==> src/rtl/cmd_arb_pkg.sv <==
// Shared opcodes, response bytes and FSM state encoding for cmd_arbiter.
package cmd_arb_pkg;

  typedef enum logic [3:0] {
    OpCal         = 4'h2,
    OpMove        = 4'h4,
    OpMoveFanfare = 4'h5,
    OpTour        = 4'h6,
    OpAbort       = 4'hF
  } opcode_e;

  localparam logic [7:0] RespAckPos  = 8'hA5;
  localparam logic [7:0] RespDone    = 8'h5A;
  localparam logic [7:0] RespTimeout = 8'hEE;
  localparam logic [7:0] RespBusyNak = 8'hE1;

  typedef enum logic [2:0] {
    StIdle     = 3'd0,
    StFwd      = 3'd1,
    StWaitResp = 3'd2,
    StTourIdle = 3'd3,
    StTourFwd  = 3'd4,
    StTourWait = 3'd5
  } state_e;

endpackage

==> src/rtl/arb_watchdog.sv <==
// Saturating watchdog counter: counts while enabled, expires when it reaches Limit.
module arb_watchdog #(
  parameter int unsigned      Width = 24,
  parameter logic [Width-1:0] Limit = '1
) (
  input  logic clk_i,
  input  logic rst_ni,
  input  logic en_i,
  input  logic clr_i,
  output logic expire_o
);

  logic [Width-1:0] cnt_d, cnt_q;

  always_comb begin
    cnt_d = cnt_q;
    if (clr_i) begin
      cnt_d = '0;
    end else if (en_i && (cnt_q != '1)) begin
      cnt_d = cnt_q + Width'(1);
    end
  end

  always_ff @(posedge clk_i or negedge rst_ni) begin
    if (!rst_ni) begin
      cnt_q <= '0;
    end else begin
      cnt_q <= cnt_d;
    end
  end

  assign expire_o = en_i && (cnt_q == Limit);

endmodule

==> src/rtl/cmd_arbiter.sv <==
// Grants cmd_proc to the remote or tour requester, sends one response byte per command.
// Optional tour abort (opcode 4'hF) is enabled by defining CMD_ARB_ABORT_EN.
module cmd_arbiter
  import cmd_arb_pkg::*;
#(
  parameter int unsigned          TIMEOUT_W    = 24,
  parameter logic [TIMEOUT_W-1:0] TIMEOUT_CLKS = {TIMEOUT_W{1'b1}}
) (
  input  logic        clk,
  input  logic        rst_n,
  input  logic [15:0] rmt_cmd,
  input  logic        rmt_cmd_rdy,
  output logic        rmt_clr_cmd_rdy,
  input  logic [15:0] tc_cmd,
  input  logic        tc_cmd_rdy,
  input  logic        tc_last,
  output logic        tc_clr_cmd_rdy,
  output logic        tour_go,
  output logic [2:0]  tour_x,
  output logic [2:0]  tour_y,
  output logic [15:0] cp_cmd,
  output logic        cp_cmd_rdy,
  input  logic        cp_clr_cmd_rdy,
  input  logic        cp_send_resp,
  output logic [7:0]  resp,
  output logic        send_resp,
  output logic        tour_active
);

  localparam logic [TIMEOUT_W-1:0] WdLimit = TIMEOUT_CLKS - TIMEOUT_W'(1);

  state_e      state_d, state_q;
  logic [15:0] cp_cmd_d, cp_cmd_q;
  logic        cp_cmd_rdy_d, cp_cmd_rdy_q;
  logic        rmt_clr_d, rmt_clr_q;
  logic        tc_clr_d, tc_clr_q;
  logic        tour_go_d, tour_go_q;
  logic [2:0]  tour_x_d, tour_x_q, tour_y_d, tour_y_q;
  logic        tour_active_d, tour_active_q;
  logic        last_d, last_q;
  logic        abort_d, abort_q;
  logic        nak_pend_d, nak_pend_q;
  logic [7:0]  resp_d, resp_q;
  logic        send_resp_d, send_resp_q;

  logic        fsm_vld;
  logic [7:0]  fsm_resp;
  logic        wd_en, wd_clr, wd_expire;
  opcode_e     rmt_op;
  logic        rmt_vld, tc_vld, rmt_abort, nak_req;

  // A ready still high while our clear pulse is out has already been consumed.
  assign rmt_vld = rmt_cmd_rdy && !rmt_clr_q;
  assign tc_vld  = tc_cmd_rdy && !tc_clr_q;
  assign rmt_op  = opcode_e'(rmt_cmd[15:12]);

`ifdef CMD_ARB_ABORT_EN
  assign rmt_abort = rmt_vld && tour_active_q && (rmt_op == OpAbort);
`else
  assign rmt_abort = 1'b0;
`endif

  assign nak_req = rmt_vld && tour_active_q && !rmt_abort;

  assign wd_en  = (state_q == StFwd) || (state_q == StWaitResp) ||
                  (state_q == StTourFwd) || (state_q == StTourWait);
  assign wd_clr = (state_d != state_q);

  arb_watchdog #(
    .Width (TIMEOUT_W),
    .Limit (WdLimit)
  ) u_watchdog (
    .clk_i    (clk),
    .rst_ni   (rst_n),
    .en_i     (wd_en),
    .clr_i    (wd_clr),
    .expire_o (wd_expire)
  );

  always_comb begin
    state_d       = state_q;
    cp_cmd_d      = cp_cmd_q;
    cp_cmd_rdy_d  = cp_cmd_rdy_q;
    rmt_clr_d     = 1'b0;
    tc_clr_d      = 1'b0;
    tour_go_d     = 1'b0;
    tour_x_d      = tour_x_q;
    tour_y_d      = tour_y_q;
    tour_active_d = tour_active_q;
    last_d        = last_q;
    abort_d       = abort_q;
    fsm_vld       = 1'b0;
    fsm_resp      = RespDone;

    if (wd_expire) begin
      fsm_vld       = 1'b1;
      fsm_resp      = RespTimeout;
      cp_cmd_rdy_d  = 1'b0;
      tour_active_d = 1'b0;
      state_d       = StIdle;
    end else begin
      unique case (state_q)
        StIdle: begin
          if (rmt_vld) begin
            rmt_clr_d = 1'b1;
            if (rmt_op == OpTour) begin
              tour_go_d     = 1'b1;
              tour_x_d      = rmt_cmd[6:4];
              tour_y_d      = rmt_cmd[2:0];
              tour_active_d = 1'b1;
              state_d       = StTourIdle;
            end else begin
              cp_cmd_d     = rmt_cmd;
              cp_cmd_rdy_d = 1'b1;
              state_d      = StFwd;
            end
          end
        end
        StFwd: begin
          if (cp_clr_cmd_rdy) begin
            cp_cmd_rdy_d = 1'b0;
            state_d      = StWaitResp;
          end
        end
        StWaitResp: begin
          if (cp_send_resp) begin
            fsm_vld = 1'b1;
            state_d = StIdle;
          end
        end
        StTourIdle: begin
          if (rmt_abort) begin
            fsm_vld       = 1'b1;
            tour_active_d = 1'b0;
            state_d       = StIdle;
          end else if (tc_vld) begin
            cp_cmd_d     = tc_cmd;
            cp_cmd_rdy_d = 1'b1;
            tc_clr_d     = 1'b1;
            last_d       = tc_last;
            state_d      = StTourFwd;
          end
        end
        StTourFwd: begin
          if (cp_clr_cmd_rdy) begin
            cp_cmd_rdy_d = 1'b0;
            state_d      = StTourWait;
          end
        end
        StTourWait: begin
          if (cp_send_resp) begin
            fsm_vld = 1'b1;
            if (last_q || abort_q || rmt_abort) begin
              tour_active_d = 1'b0;
              state_d       = StIdle;
            end else begin
              fsm_resp = RespAckPos;
              state_d  = StTourIdle;
            end
          end
        end
        default: state_d = StIdle;
      endcase
    end

    if (nak_req || rmt_abort) rmt_clr_d = 1'b1;
    if (rmt_abort && tc_vld) tc_clr_d = 1'b1;
    // Abort mid-command: let cmd_proc finish, then end the tour on its response.
    if (rmt_abort && (state_d != StIdle)) abort_d = 1'b1;
    if (state_d == StIdle) abort_d = 1'b0;

    // FSM responses win the single response slot; one NAK may wait a cycle.
    resp_d      = resp_q;
    send_resp_d = 1'b0;
    nak_pend_d  = 1'b0;
    if (fsm_vld) begin
      resp_d      = fsm_resp;
      send_resp_d = 1'b1;
      nak_pend_d  = nak_pend_q || nak_req;
    end else if (nak_pend_q || nak_req) begin
      resp_d      = RespBusyNak;
      send_resp_d = 1'b1;
    end
  end

  always_ff @(posedge clk or negedge rst_n) begin
    if (!rst_n) begin
      state_q       <= StIdle;
      cp_cmd_q      <= '0;
      cp_cmd_rdy_q  <= 1'b0;
      rmt_clr_q     <= 1'b0;
      tc_clr_q      <= 1'b0;
      tour_go_q     <= 1'b0;
      tour_x_q      <= '0;
      tour_y_q      <= '0;
      tour_active_q <= 1'b0;
      last_q        <= 1'b0;
      abort_q       <= 1'b0;
      nak_pend_q    <= 1'b0;
      resp_q        <= '0;
      send_resp_q   <= 1'b0;
    end else begin
      state_q       <= state_d;
      cp_cmd_q      <= cp_cmd_d;
      cp_cmd_rdy_q  <= cp_cmd_rdy_d;
      rmt_clr_q     <= rmt_clr_d;
      tc_clr_q      <= tc_clr_d;
      tour_go_q     <= tour_go_d;
      tour_x_q      <= tour_x_d;
      tour_y_q      <= tour_y_d;
      tour_active_q <= tour_active_d;
      last_q        <= last_d;
      abort_q       <= abort_d;
      nak_pend_q    <= nak_pend_d;
      resp_q        <= resp_d;
      send_resp_q   <= send_resp_d;
    end
  end

  assign rmt_clr_cmd_rdy = rmt_clr_q;
  assign tc_clr_cmd_rdy  = tc_clr_q;
  assign tour_go         = tour_go_q;
  assign tour_x          = tour_x_q;
  assign tour_y          = tour_y_q;
  assign cp_cmd          = cp_cmd_q;
  assign cp_cmd_rdy      = cp_cmd_rdy_q;
  assign resp            = resp_q;
  assign send_resp       = send_resp_q;
  assign tour_active     = tour_active_q;

endmodule

==> config.mk <==
export PLATFORM = asap7
export DESIGN_NAME = cmd_arbiter
export DESIGN_NICKNAME = d
export VERILOG_FILES = /design/src/rtl/cmd_arb_pkg.sv /design/src/rtl/arb_watchdog.sv /design/src/rtl/cmd_arbiter.sv
export SDC_FILE = /design/constraint.sdc
export NUM_CORES = 1
export LEC_CHECK = 0
export BUFFER_PORTS_ARGS = -buffer_cell BUFx4_ASAP7_75t_R
export CAP_MARGIN = 20
export CELL_PAD_IN_SITES_DETAIL_PLACEMENT = 1
export CELL_PAD_IN_SITES_GLOBAL_PLACEMENT = 1
export CORE_MARGIN = 3
export CORE_UTILIZATION = 40
export CORNER = TC
export CTS_CLUSTER_SIZE = 12
export DETAILED_ROUTE_END_ITERATION = 8
export HOLD_SLACK_MARGIN = 8.0
export PLACE_DENSITY = 0.84
export SETUP_SLACK_MARGIN = 40.0
export SYNTH_ARGS = -nofsm -noshare
export SYNTH_HDL_FRONTEND = slang
export SYNTH_SLANG_ARGS = --single-unit
==> constraint.sdc <==
# times in ps, capacitances in fF
create_clock -name clk -period 363 [get_ports clk]
set_input_delay 36.3 -clock clk [delete_from_list [all_inputs] [get_ports clk]]
set_output_delay 36.3 -clock clk [all_outputs]
set_load 0.5 [all_outputs]
# After elaboration in Yosys (flattened, before gate mapping)
# Cells that the tools add are included.
[totals]
rom_bits = 0
out_inout_bits = 36
n_memories = 0
input_bits = 39
latch_bits = 0
ramBits = 0
ff_bits = 66
[op_classes]
eq_ne = 19
reduce_logical = 26
div = 0
bitwise = 1
shift = 0
n_mul = 0
n_lt_le_gt_ge = 0
add_sub_neg = 1
n_mux = 52
[op_table]
columns = ["operator", "n"]
rows = [
  ["$mux 16", 3],
  ["$mux 24", 2],
  ["$mux 8", 6],
  ["$pmux 16 s2", 1],
  ["$mux 1", 28],
  ["$add 24x1->24 const B", 1],
  ["$eq 24x24->1 const B", 1],
  ["$ne 24x24->1 const B", 1],
  ["$mux 3", 7],
  ["$pmux 3 s6", 1],
  ["$ne 3x2->1 const B", 5],
  ["$reduce_and 5->1", 3],
  ["$eq 3x2->1 const B", 2],
  ["$eq 3x3->1 const B", 2],
  ["$logic_not 3->1", 2],
  ["$ne 2x2->1 const B", 3],
  ["$ne 3x1->1 const B", 2],
  ["$reduce_bool 2->1", 3],
  ["$logic_and 1x1->1", 5],
  ["$logic_or 1x1->1", 5],
  ["$eq 4x3->1 const B", 1],
  ["$mux 2", 2],
  ["$reduce_and 4->1", 1],
  ["$reduce_bool 4->1", 1],
  ["9 further kinds", 11],
]

# Longest topological paths before layout
# Gate-level depths: netlist of the first run.
[depth]
ltp_word = 8
depth_mapped = 9
depth_no_buf = 6

# Modules after synthesis
# A second synthesis of the first run with hierarchy kept.
[hier_totals]
hier_cells = 383
area_unflattened_um2 = 53.917
[by_module_without_submodules]
columns = ["module", "area_per_inst_um2", "instances", "seq_area_each_um2", "cells_each"]
rows = [
  ["cmd_arbiter", 34.161, 1, 14.784, 256],
  ["arb_watchdog", 19.756, 1, 9.098, 127],
]

# Worst setup path after synthesis of the first run
# Ideal clock, no wire load.
[synth_path]
kind = "register to register"
from = "reg u_watchdog.cnt_q[8]"
to = "reg u_watchdog.cnt_q[10]"
required_ps = 342.1
setup_slack_ps = -12.4
arrival_time_ps = 354.6
setup_ps = 20.9
synth_period_minus_slack_ps = 375.4
path_stages_with_launch = 10
cell_sequence = "DFFASRHQNx1 OR4x1 OR2x2 BUFx3 OR4x1 BUFx6f OA31x2 OAI22x1 BUFx3 AND3x1"
[synth_via]
elab_chain_len = 5
word_cells_on_any_way = 10
classes_between = "1 x add/sub; 3 x eq/ne; 3 x mux; 3 x reduce/logical"
[synth_lines]
columns = ["item", "line_no", "text"]
rows = [
  ["start: declaration", "arb_watchdog.sv:13", "logic [Width-1:0] cnt_d, cnt_q;"],
  ["start signal: assignment", "arb_watchdog.sv:28", "cnt_q <= cnt_d;"],
  ["parallel branches: the longest is 5 deep, another holds $add 24x1->24", "n/a", ""],
]
# Several ways; the timed one is not identified. The select of a mux whose other input is x is not followed.
# A chain may end at the register's enable or synchronous reset.

# Worst setup path after layout of the first run
[layout_path]
from = "reg u_watchdog.cnt_q[6]"
to = "reg u_watchdog.cnt_q[2]"
[layout_via]
elab_chain_len = 5
word_cells_on_any_way = 8
classes_between = "3 x eq/ne; 2 x mux; 3 x reduce/logical"
[layout_lines]
columns = ["item", "line_no", "text"]
rows = [
  ["$eq 24x24->1", "arb_watchdog.sv:32", "assign expire_o = en_i && (cnt_q == Limit);"],
  ["$logic_and 1x1->1", "arb_watchdog.sv:32", ""],
  ["$mux 3", "cmd_arbiter.sv:95", "if (wd_expire) begin"],
  ["$ne 3x3->1", "cmd_arbiter.sv:67", "assign wd_clr = (state_d != state_q);"],
  ["$mux 24 / $reduce_bool 2->1 (equally long branches)", "n/a", ""],
]
# Several ways; a longest one is shown, not always the timed one.

==> results.json, run 1 <==
{
  "status": "completed",
  "p_int_uw": 649,
  "p_clk_frac": 0.163,
  "drtAntennaViolNets": 0,
  "dieHeight_um": 17.2,
  "finClkSkew_ps": 4.23,
  "r2r_end": "u_watchdog.cnt_q[2]",
  "ir_worst_vdd_uv": 7200,
  "drc": 0,
  "cp-end-kind": "register",
  "post_synth_most_frequent_cells": "DFFASRHQNx1, INVx1, AO21x1, OA21x2",
  "synth.distinct_cells": 32,
  "swShare": 0.363,
  "die_area_um2": 297,
  "finalPower_mw": 1.02,
  "syn2layout_area_growth_pct": 37.7,
  "dr.pass1.iters": 4,
  "p_comb_frac": 0.543,
  "finalSetupViolCount": 0,
  "cp_top_family": "simple AND/OR/NAND/NOR gates",
  "yosysWarningCount": 1,
  "power.leakage_nw": 56.3,
  "slowest_stage": "DFFASRHQNx1",
  "stdcell_count": 624,
  "ys_ff_latch": 63,
  "fin_crit_sh": 0.959,
  "arrival_ps": 392,
  "tritoncts": "built",
  "grt_pass1_wl_um": 1960,
  "place.gp.congestion": 0.540,
  "p_per_area_mw_per_mm2": 14600,
  "root_buffer": "BUFx4",
  "dpl.hpwl_um": 939,
  "hp-class": "in -> async",
  "maxSlewHeadroom": 0.406,
  "cp_slowest_stage_delay_ps": 64,
  "synth.most_common_cell": "DFFASRHQNx1",
  "synth_top_area_share": 0.472,
  "critPathRequiredTime_ps": 407,
  "reg2reg_depth": 7,
  "synth_cells": 355,
  "regToRegSetupSlack_ps": 15,
  "io_buffers": 74,
  "synth_flop_cell": "DFFASRHQNx1",
  "grt_pass1_vias": 3769,
  "wirelength_um": 1320,
  "clock-sinks": 63,
  "rr_startpoint": "u_watchdog.cnt_q[6]",
  "clk_path_buf_depth": 2,
  "grt_max_degree": 64,
  "seq_area_frac_synth": 0.472,
  "min_period_ps": 348,
  "cap_violations": 0,
  "async_reset_ff_frac": 1.00,
  "final_area_um2": 69.7,
  "netlist_top_cells_area": "DFFASRHQNx1, AO21x1, OA21x2, INVx1, AND3x1",
  "nNetsFinal": 578,
  "crit_top_cell": "OR4x1",
  "startpoint_type": "register",
  "htreeDepth": 3,
  "share_seq_of_total_power": 0.295,
  "num_rows": 40,
  "rsz0062_at_grt": "yes",
  "synthesis.area_um2": 50.6,
  "path_class": "reg -> reg",
  "avgSynthCellArea_um2": 0.143,
  "num_io_pins": 75,
  "core_um2": 121,
  "clkSlewWorstSetupHoldPaths_ps": 21,
  "cts_buffers": 9,
  "placed_area_um2": 63.2,
  "vias_per_cell": 6.24,
  "clk_latency_ps": 63,
  "critPathBufInv": 1,
  "fmax_mhz": 2870,
  "globalRoute.totalOverflow": 0,
  "drv_slew": 0,
  "grt_use_total": 0.0512,
  "p_switching_uw": 370,
  "final-hold-violation-count": 0,
  "diodes": 0,
  "drive_above_1_share": 0.415,
  "vias": 3891,
  "wl_per_cell_um": 2.12,
  "dp_cells": 568,
  "fp.dieW_um": 17.2,
  "fillCellCount": 876,
  "worst_slew_pin_slew_ps": 190,
  "crit_chain": "OR4x1, OR5x1, OR4x1, OA31x2, OAI22x1, BUFx6f, AND4x1",
  "fin_util": 0.577,
  "drtIter0Drc": 121,
  "initial_core_util": 0.419,
  "yosysTopAreaCell": "DFFASRHQNx1",
  "path_max_fanout": 12
}
==> cell families (layout without fill, tap and decap cells) <==
group / Yosys count / count (layout) / synth area share
xor+xnor: 13 / 13 / 0.0412
simple gates: 129 / 129 / 0.241
compound gates: 81 / 81 / 0.171
buf+inv: 68 / 195 / 0.0743
other cells: 1 / 63 / 0.000864
flops: 63 / 63 / 0.472
==> cell type report <==
class / count / area (um^2) / area share
flip-flops and latches: 63 / 23.9 / 0.343
repair buffers: 132 / 13.2 / 0.189
multi-input cells: 223 / 23.5 / 0.338
tie cells: 63 / 2.76 / 0.0395
well taps: 80 / 2.33 / 0.0335
clock inverters: 1 / 0.0875 / 0.00126
clock buffers: 15 / 1.82 / 0.0262
inverters: 47 / 2.10 / 0.0301
==> timing repair <==
action                                  CTS  global route
setup buffers                            14            15
endpoints found under the setup margin   28            43
hold endpoints to repair                 58             0
hold buffers                              8             0
gates resized for setup                   2            19
pin swaps                                 5             5
cloned                                    0             3
==> state kept, by name, summed over array words and instances, names as in the netlist <==
name,count
last_q,1
rmt_clr_cmd_rdy,1
nak_pend_q,1
tour_x,3
tour_go,1
tc_clr_cmd_rdy,1
resp,6
send_resp,1
u_watchdog.cnt_q,24
tour_y,3
state_q,3
cp_cmd,16
tour_active,1
cp_cmd_rdy,1
==> metrics by stage <==
stage	hold slack [ps]	setup slack [ps]	TNS (ps)
CTS	14.6	21.1	0
global route	12.7	3.78	0
floorplan	15.1	-9.14	-154
global placement	58.8	14.9	0
detailed placement	59.0	8.64	0
finish	3.78	15.0	0
==> cell usage in the layout (no fill, tap or decap), types with 5 or more instances in the layout <==
cell type,synthesis,layout
AND3x1,22,22
BUFx6f,2,7
BUFx4,0,84
AND2x2,20,20
OA21x2,23,23
NAND2x1,22,19
BUFx3,2,39
AOI21x1,5,5
NOR2x1,13,13
NOR3x1,5,5
INVx1,47,44
TIEHIx1,1,63
AO21x1,31,30
OR2x2,8,7
OR5x1,5,5
BUFx2,17,10
OAI21x1,10,10
OR4x1,11,11
DFFASRHQNx1,63,63
XOR2x2,10,10
AND4x1,12,12
OR3x1,9,9
==> how the worst max path moves through the flow <==
stage	to	depth (start not counted)	start
after floorplan	u_watchdog.cnt_q[10]	9	u_watchdog.cnt_q[8]
after global placement	u_watchdog.cnt_q[19]	8	u_watchdog.cnt_q[10]
after global routing	u_watchdog.cnt_q[2]	7	u_watchdog.cnt_q[6]
after CTS	u_watchdog.cnt_q[19]	8	u_watchdog.cnt_q[6]
final	u_watchdog.cnt_q[2]	7	u_watchdog.cnt_q[6]
after detailed placement	u_watchdog.cnt_q[6]	7	u_watchdog.cnt_q[10]
==> routing by layer <==
layer,global-route usage,wire length [um]
M2,0.0902,416
M5,0.0425,138
M3,0.100,661
M6,0,0
M4,0.0203,107
M7,0,0
==> power groups by stage <==
stage	clock, mW	combinational [mW]	sequential [mW]
2_1_floorplan	0	0.344	0.299
3_5_place_dp	0	0.495	0.303
4_1_cts	0.168	0.514	0.298
6_report	0.166	0.553	0.300
3_3_place_gp	0	0.488	0.302
5_1_grt	0.175	0.584	0.305
No activity file was read; power rests on OpenSTA's default activity.
==> inputs of run 2 (changes only) <==
--- a/config.mk
+++ b/config.mk
@@ -16,6 +16,7 @@
 export DETAILED_ROUTE_END_ITERATION = 8
 export HOLD_SLACK_MARGIN = 8.0
 export PLACE_DENSITY = 0.84
+export RECOVER_POWER = 25
 export SETUP_SLACK_MARGIN = 40.0
 export SYNTH_ARGS = -nofsm -noshare
 export SYNTH_HDL_FRONTEND = slang
==> run 2 against run 1 <==
Final cell count stayed put; power hardly changed; hold slack better by 14 ps; largest cell class unchanged; global-route usage stayed put; critical path type unchanged; design area hardly changed; sequential power hardly changed; sequential cell count stayed put.
==> results.json, run 2 (synthesized netlist as in run 1, its figures left out) <==
{
  "cts_buffers": 9,
  "fin_setup_tns_ps": 0,
  "fin_util": 0.577,
  "drtAntennaViolNets": 0,
  "cp-end-kind": "register",
  "drtIter0Drc": 121,
  "root_buffer": "BUFx4",
  "startpoint_type": "register",
  "drive_above_1_share": 0.415,
  "rsz0062_at_grt": "yes",
  "htreeDepth": 3,
  "tritoncts": "built",
  "vias_per_cell": 6.24,
  "hold-worst-slack_ps": 17.5,
  "regMostFlops": "u_watchdog.cnt_q",
  "finClkSkew_ps": 4.23,
  "fp.dieW_um": 17.2,
  "critPathRequiredTime_ps": 407,
  "path_max_fanout": 12,
  "clk_latency_ps": 63,
  "dp_slack_ps": 8.64,
  "dieHeight_um": 17.2,
  "final_area_um2": 69.7,
  "core_um2": 121,
  "arrival_ps": 392,
  "reg2reg_depth": 7,
  "crit_chain": "OR4x1, OR5x1, OR4x1, OA31x2, OAI22x1, BUFx6f, AND4x1",
  "fin_crit_sh": 0.959,
  "vias": 3891,
  "regToRegSetupSlack_ps": 15,
  "path_class": "reg -> reg",
  "initial_core_util": 0.419,
  "grt_pass1_vias": 3769,
  "rr_startpoint": "u_watchdog.cnt_q[6]",
  "placed_area_um2": 63.2,
  "drc": 0,
  "clkSlewWorstSetupHoldPaths_ps": 22,
  "ir_worst_vdd_uv": 7210,
  "p_per_area_mw_per_mm2": 14600,
  "syn2layout_area_growth_pct": 37.7,
  "num_io_pins": 75,
  "fillCellCount": 875,
  "final_cell_mix": "BUFx4, DFFASRHQNx1, TIEHIx1",
  "finalSetupViolCount": 0,
  "grt_pass1_wl_um": 1960,
  "nNetsFinal": 578,
  "crit_start": "u_watchdog.cnt_q[6]",
  "io_buffers": 74,
  "maxSlewHeadroom": 0.0432,
  "dr.pass1.iters": 4,
  "min_period_ps": 348,
  "seq_area_um2": 23.9,
  "crit_top_cell": "OR4x1",
  "cp-endpoint": "u_watchdog.cnt_q[2]",
  "cap_violations": 0,
  "hp-class": "in -> reg",
  "clk_path_buf_depth": 2,
  "power.leakage_nw": 56.2,
  "wl_per_cell_um": 2.12,
  "multi_input_area_um2": 23.5,
  "globalRoute.totalOverflow": 0,
  "slowest_stage": "DFFASRHQNx1",
  "grt_max_degree": 64,
  "worst_slew_pin_slew_ps": 306,
  "cp_slowest_stage_delay_ps": 64,
  "wirelength_um": 1320,
  "grt_use_total": 0.0512,
  "drv_slew": 0,
  "fmax_mhz": 2870,
  "place.gp.congestion": 0.540,
  "largest_reg_flops": 24,
  "status": "completed",
  "diodes": 0,
  "die_area_um2": 297,
  "fin_ws_ps": 15.0,
  "r2r_end": "u_watchdog.cnt_q[2]",
  "final_common_cell": "BUFx4",
  "dpl.hpwl_um": 939,
  "num_rows": 40,
  "final-hold-violation-count": 0,
  "clock-sinks": 63
}
-- run 2: area by class of cell --
cell class,instances,share of cell area
flip-flops and latches,63,0.343
repair buffers,132,0.189
clock inverters,1,0.00126
multi-input cells,223,0.338
inverters,47,0.0301
clock buffers,15,0.0262
well taps,80,0.0335
tie cells,63,0.0396
-- run 2: metal layers --
layer  wire length (um)  vias up  global-route usage  share of wire
M7                    0        -                   0              0
M5                  138        0              0.0425           0.10
M1                    -     1503                   -              -
M4                  107       81              0.0203          0.081
M6                    0        0                   0              0
M3                  661      192               0.100           0.50
M2                  416     2115              0.0902           0.31
-- run 2: what timing repair did --
action,in CTS,in global routing
hold buffers,8,0
gates cloned,0,3
pin swaps,5,5
setup endpoints to repair,28,43
hold endpoints to repair,58,0
resized for setup,2,19
setup buffers,14,15
-- run 2: worst min path at each step --
stage	from	endpoint	slack (ps)	depth (start not counted)
floorplan	rst_n	cp_cmd[0]	15	0
global route	tc_last	last_q	13	3
global placement	resp[5]	resp[5]	59	1
CTS	rmt_cmd_rdy	rmt_clr_cmd_rdy	15	2
finish	rmt_cmd_rdy	rmt_clr_cmd_rdy	18	2
detailed placement	resp[0]	resp[0]	59	1
-- run 2: report_power, final --
group	switching, mW	internal (mW)
clock	0.0736	0.0922
sequential	0.0457	0.255
combinational	0.250	0.302
total	0.370	0.649
-- run 2: per-stage QoR --
step | power, mW | cells
CTS | 0.980 | 606
floorplan | 0.643 | 417
detailed placement | 0.798 | 568
global route | 1.06 | 624
global placement | 0.791 | 568
finish | 1.02 | 624
-- run 2: critical path, delay by kind of cell (launching register included) --
| family | cells | cell delay (ps) |
|---|---|---|
| and+or+nand+nor | 4 | 177 |
| DFF | 1 | 64 |
| buffers and inverters | 1 | 28 |
| AOI/OAI and AO/OA | 2 | 58 |
==> inputs of run 3 (changes only) <==
--- a/config.mk
+++ b/config.mk
@@ -17,6 +17,7 @@
 export HOLD_SLACK_MARGIN = 8.0
 export PLACE_DENSITY = 0.84
 export RECOVER_POWER = 25
+export REMOVE_ABC_BUFFERS = 1
 export SETUP_SLACK_MARGIN = 40.0
 export SYNTH_ARGS = -nofsm -noshare
 export SYNTH_HDL_FRONTEND = slang
==> constraint.sdc (replaced) <==
# times in ps, capacitances in fF
create_clock -name clk -period 363 [get_ports clk]
set_input_delay 72.6 -clock clk [delete_from_list [all_inputs] [get_ports clk]]
set_output_delay 72.6 -clock clk [all_outputs]
set_load 0.5 [all_outputs]
==> run 3 against run 2 <==
Sequential power is essentially flat; hold slack better by 20 ps; via count is 4.4% higher; critical endpoint is now u_watchdog.cnt_q[6].
==> results.json, run 3 (synthesized netlist as in run 1, its figures left out) <==
{
  "grt_pass1_vias": 3799,
  "finClkSkew_ps": 4.21,
  "whs_endpoint": "last_q",
  "vias_per_cell": 6.58,
  "place.gp.congestion": 0.527,
  "cap_violations": 0,
  "critPathRequiredTime_ps": 406,
  "tritoncts": "built",
  "wl_m3_um": 714,
  "final_cell_mix": "BUFx4, DFFASRHQNx1, TIEHIx1",
  "startpoint_type": "register",
  "drv_slew": 0,
  "seq_area_um2": 23.9,
  "min_period_ps": 350,
  "path_max_fanout": 6,
  "routed-wl-m4_um": 133,
  "postCtsHoldBufs": 0,
  "fin_setup_tns_ps": 0,
  "drtIter0Drc": 80,
  "clkSlewWorstSetupHoldPaths_ps": 20,
  "io_buffers": 74,
  "grt_use_total": 0.0524,
  "p_per_area_mw_per_mm2": 14900,
  "multi_input_area_um2": 23.5,
  "crit_chain": "OR4x1, OR5x1, OR4x1, OA31x2, OAI22x1, BUFx3, AND4x1",
  "fin_ws_ps": 12.9,
  "die_area_um2": 297,
  "globalRoute.totalOverflow": 0,
  "hp-class": "in -> reg",
  "fin_util": 0.575,
  "regToRegSetupSlack_ps": 13,
  "rr_startpoint": "u_watchdog.cnt_q[4]",
  "num_io_pins": 75,
  "fp.dieW_um": 17.2,
  "rsz0062_at_grt": "yes",
  "slowest_stage": "DFFASRHQNx1",
  "core_um2": 121,
  "drive_above_1_share": 0.409,
  "arrival_ps": 393,
  "reg2reg_depth": 7,
  "num_rows": 40,
  "dr.pass1.iters": 3,
  "grt_pass1_wl_um": 2020,
  "fin_crit_sh": 0.965,
  "fmax_mhz": 2860,
  "worstHoldStart": "tc_last",
  "maxSlewHeadroom": 0.111,
  "crit_top_cell": "OR4x1",
  "dp_slack_ps": 7.91,
  "diodes": 0,
  "grt_max_degree": 64,
  "worst-path-stages": 7,
  "drc": 0,
  "power.leakage_nw": 56.7,
  "nNetsFinal": 572,
  "routedLengthm2_um": 446,
  "final_common_cell": "BUFx4",
  "wl_per_cell_um": 2.26,
  "root_buffer": "BUFx4",
  "final-hold-violation-count": 0,
  "regMostFlops": "u_watchdog.cnt_q",
  "critPathBufInv": 1,
  "cts_buffers": 9,
  "largest_reg_flops": 24,
  "clk_latency_ps": 62,
  "clk_path_buf_depth": 2,
  "drtAntennaViolNets": 0,
  "initial_core_util": 0.419,
  "dieHeight_um": 17.2,
  "r2r_end": "u_watchdog.cnt_q[6]",
  "hold-worst-slack_ps": 37.9,
  "finalSetupViolCount": 0,
  "vias": 4064,
  "syn2layout_area_growth_pct": 37.1,
  "path_class": "reg -> reg",
  "fillCellCount": 873,
  "clock-sinks": 63,
  "dp_cells": 571,
  "wirelength_um": 1400,
  "cp_top_family": "simple AND/OR/NAND/NOR gates",
  "whs_path_depth": 2,
  "status": "completed",
  "worst_slew_pin_slew_ps": 284,
  "stdcell_count": 618,
  "cp_slowest_stage_delay_ps": 64,
  "ir_worst_vdd_uv": 8720,
  "htreeDepth": 3,
  "cp-end-kind": "register",
  "dpl.hpwl_um": 988
}
[run 3: changes by cell type in the layout (fill, tap and decap cells not counted)]
| cell | previous run | this run |
|---|---|---|
| AND5x1 | 0 | 1 |
| AND5x2 | 2 | 1 |
| BUFx10 | 2 | 3 |
| BUFx2 | 11 | 3 |
| BUFx4 | 83 | 82 |
| BUFx6f | 7 | 10 |
| BUFx8 | 2 | 1 |
| INVx1 | 44 | 45 |
| INVx2 | 3 | 2 |
| INVx3 | 0 | 1 |
| INVx4 | 1 | 0 |
| NAND2x1 | 19 | 17 |
| NAND2x2 | 3 | 5 |
[run 3: repair_timing]
item,CTS,global route
resized for setup,6,21
cloned,0,4
setup endpoints to repair,40,45
pin swaps,1,9
hold endpoints to repair,0,0
setup buffers,11,16
[run 3: final cells by class]
type,count,area share
multi-input cells,223,0.339
flip-flops and latches,63,0.344
well taps,80,0.0336
tie cells,63,0.0397
inverters,47,0.0301
clock inverters,1,0.00105
repair buffers,126,0.186
clock buffers,15,0.0267
[run 3: power breakdown]
group          internal (mW)  switching, mW
Combinational          0.305          0.257
Clock                 0.0944         0.0735
Sequential             0.255         0.0481
[run 3: per-stage QoR]
stage          power [mW]  instance area, um^2
6_report             1.03                 69.4
5_1_grt              1.07                 69.4
4_1_cts             0.982                 66.6
3_5_place_dp        0.802                 63.5
3_3_place_gp        0.793                 63.5
2_1_floorplan       0.610                 51.6
[run 3: worst max path at each step]
stage | from | to | slack [ps]
floorplan | state_q[1] | u_watchdog.cnt_q[16] | -104
global placement | u_watchdog.cnt_q[6] | u_watchdog.cnt_q[19] | 18
detailed placement | u_watchdog.cnt_q[9] | u_watchdog.cnt_q[19] | 8
CTS | u_watchdog.cnt_q[7] | u_watchdog.cnt_q[19] | 16
global route | u_watchdog.cnt_q[4] | u_watchdog.cnt_q[6] | 6
finish | u_watchdog.cnt_q[4] | u_watchdog.cnt_q[6] | 13
[run 3: per-layer routing]
layer  share of wire  track usage  vias to the layer above
M7                 0            0                        -
M6                 0            0                        0
M5             0.074       0.0277                        0
M4             0.095       0.0199                       81
M3              0.51        0.109                      244
M2              0.32       0.0982                     2248
M1                 -            -                     1491
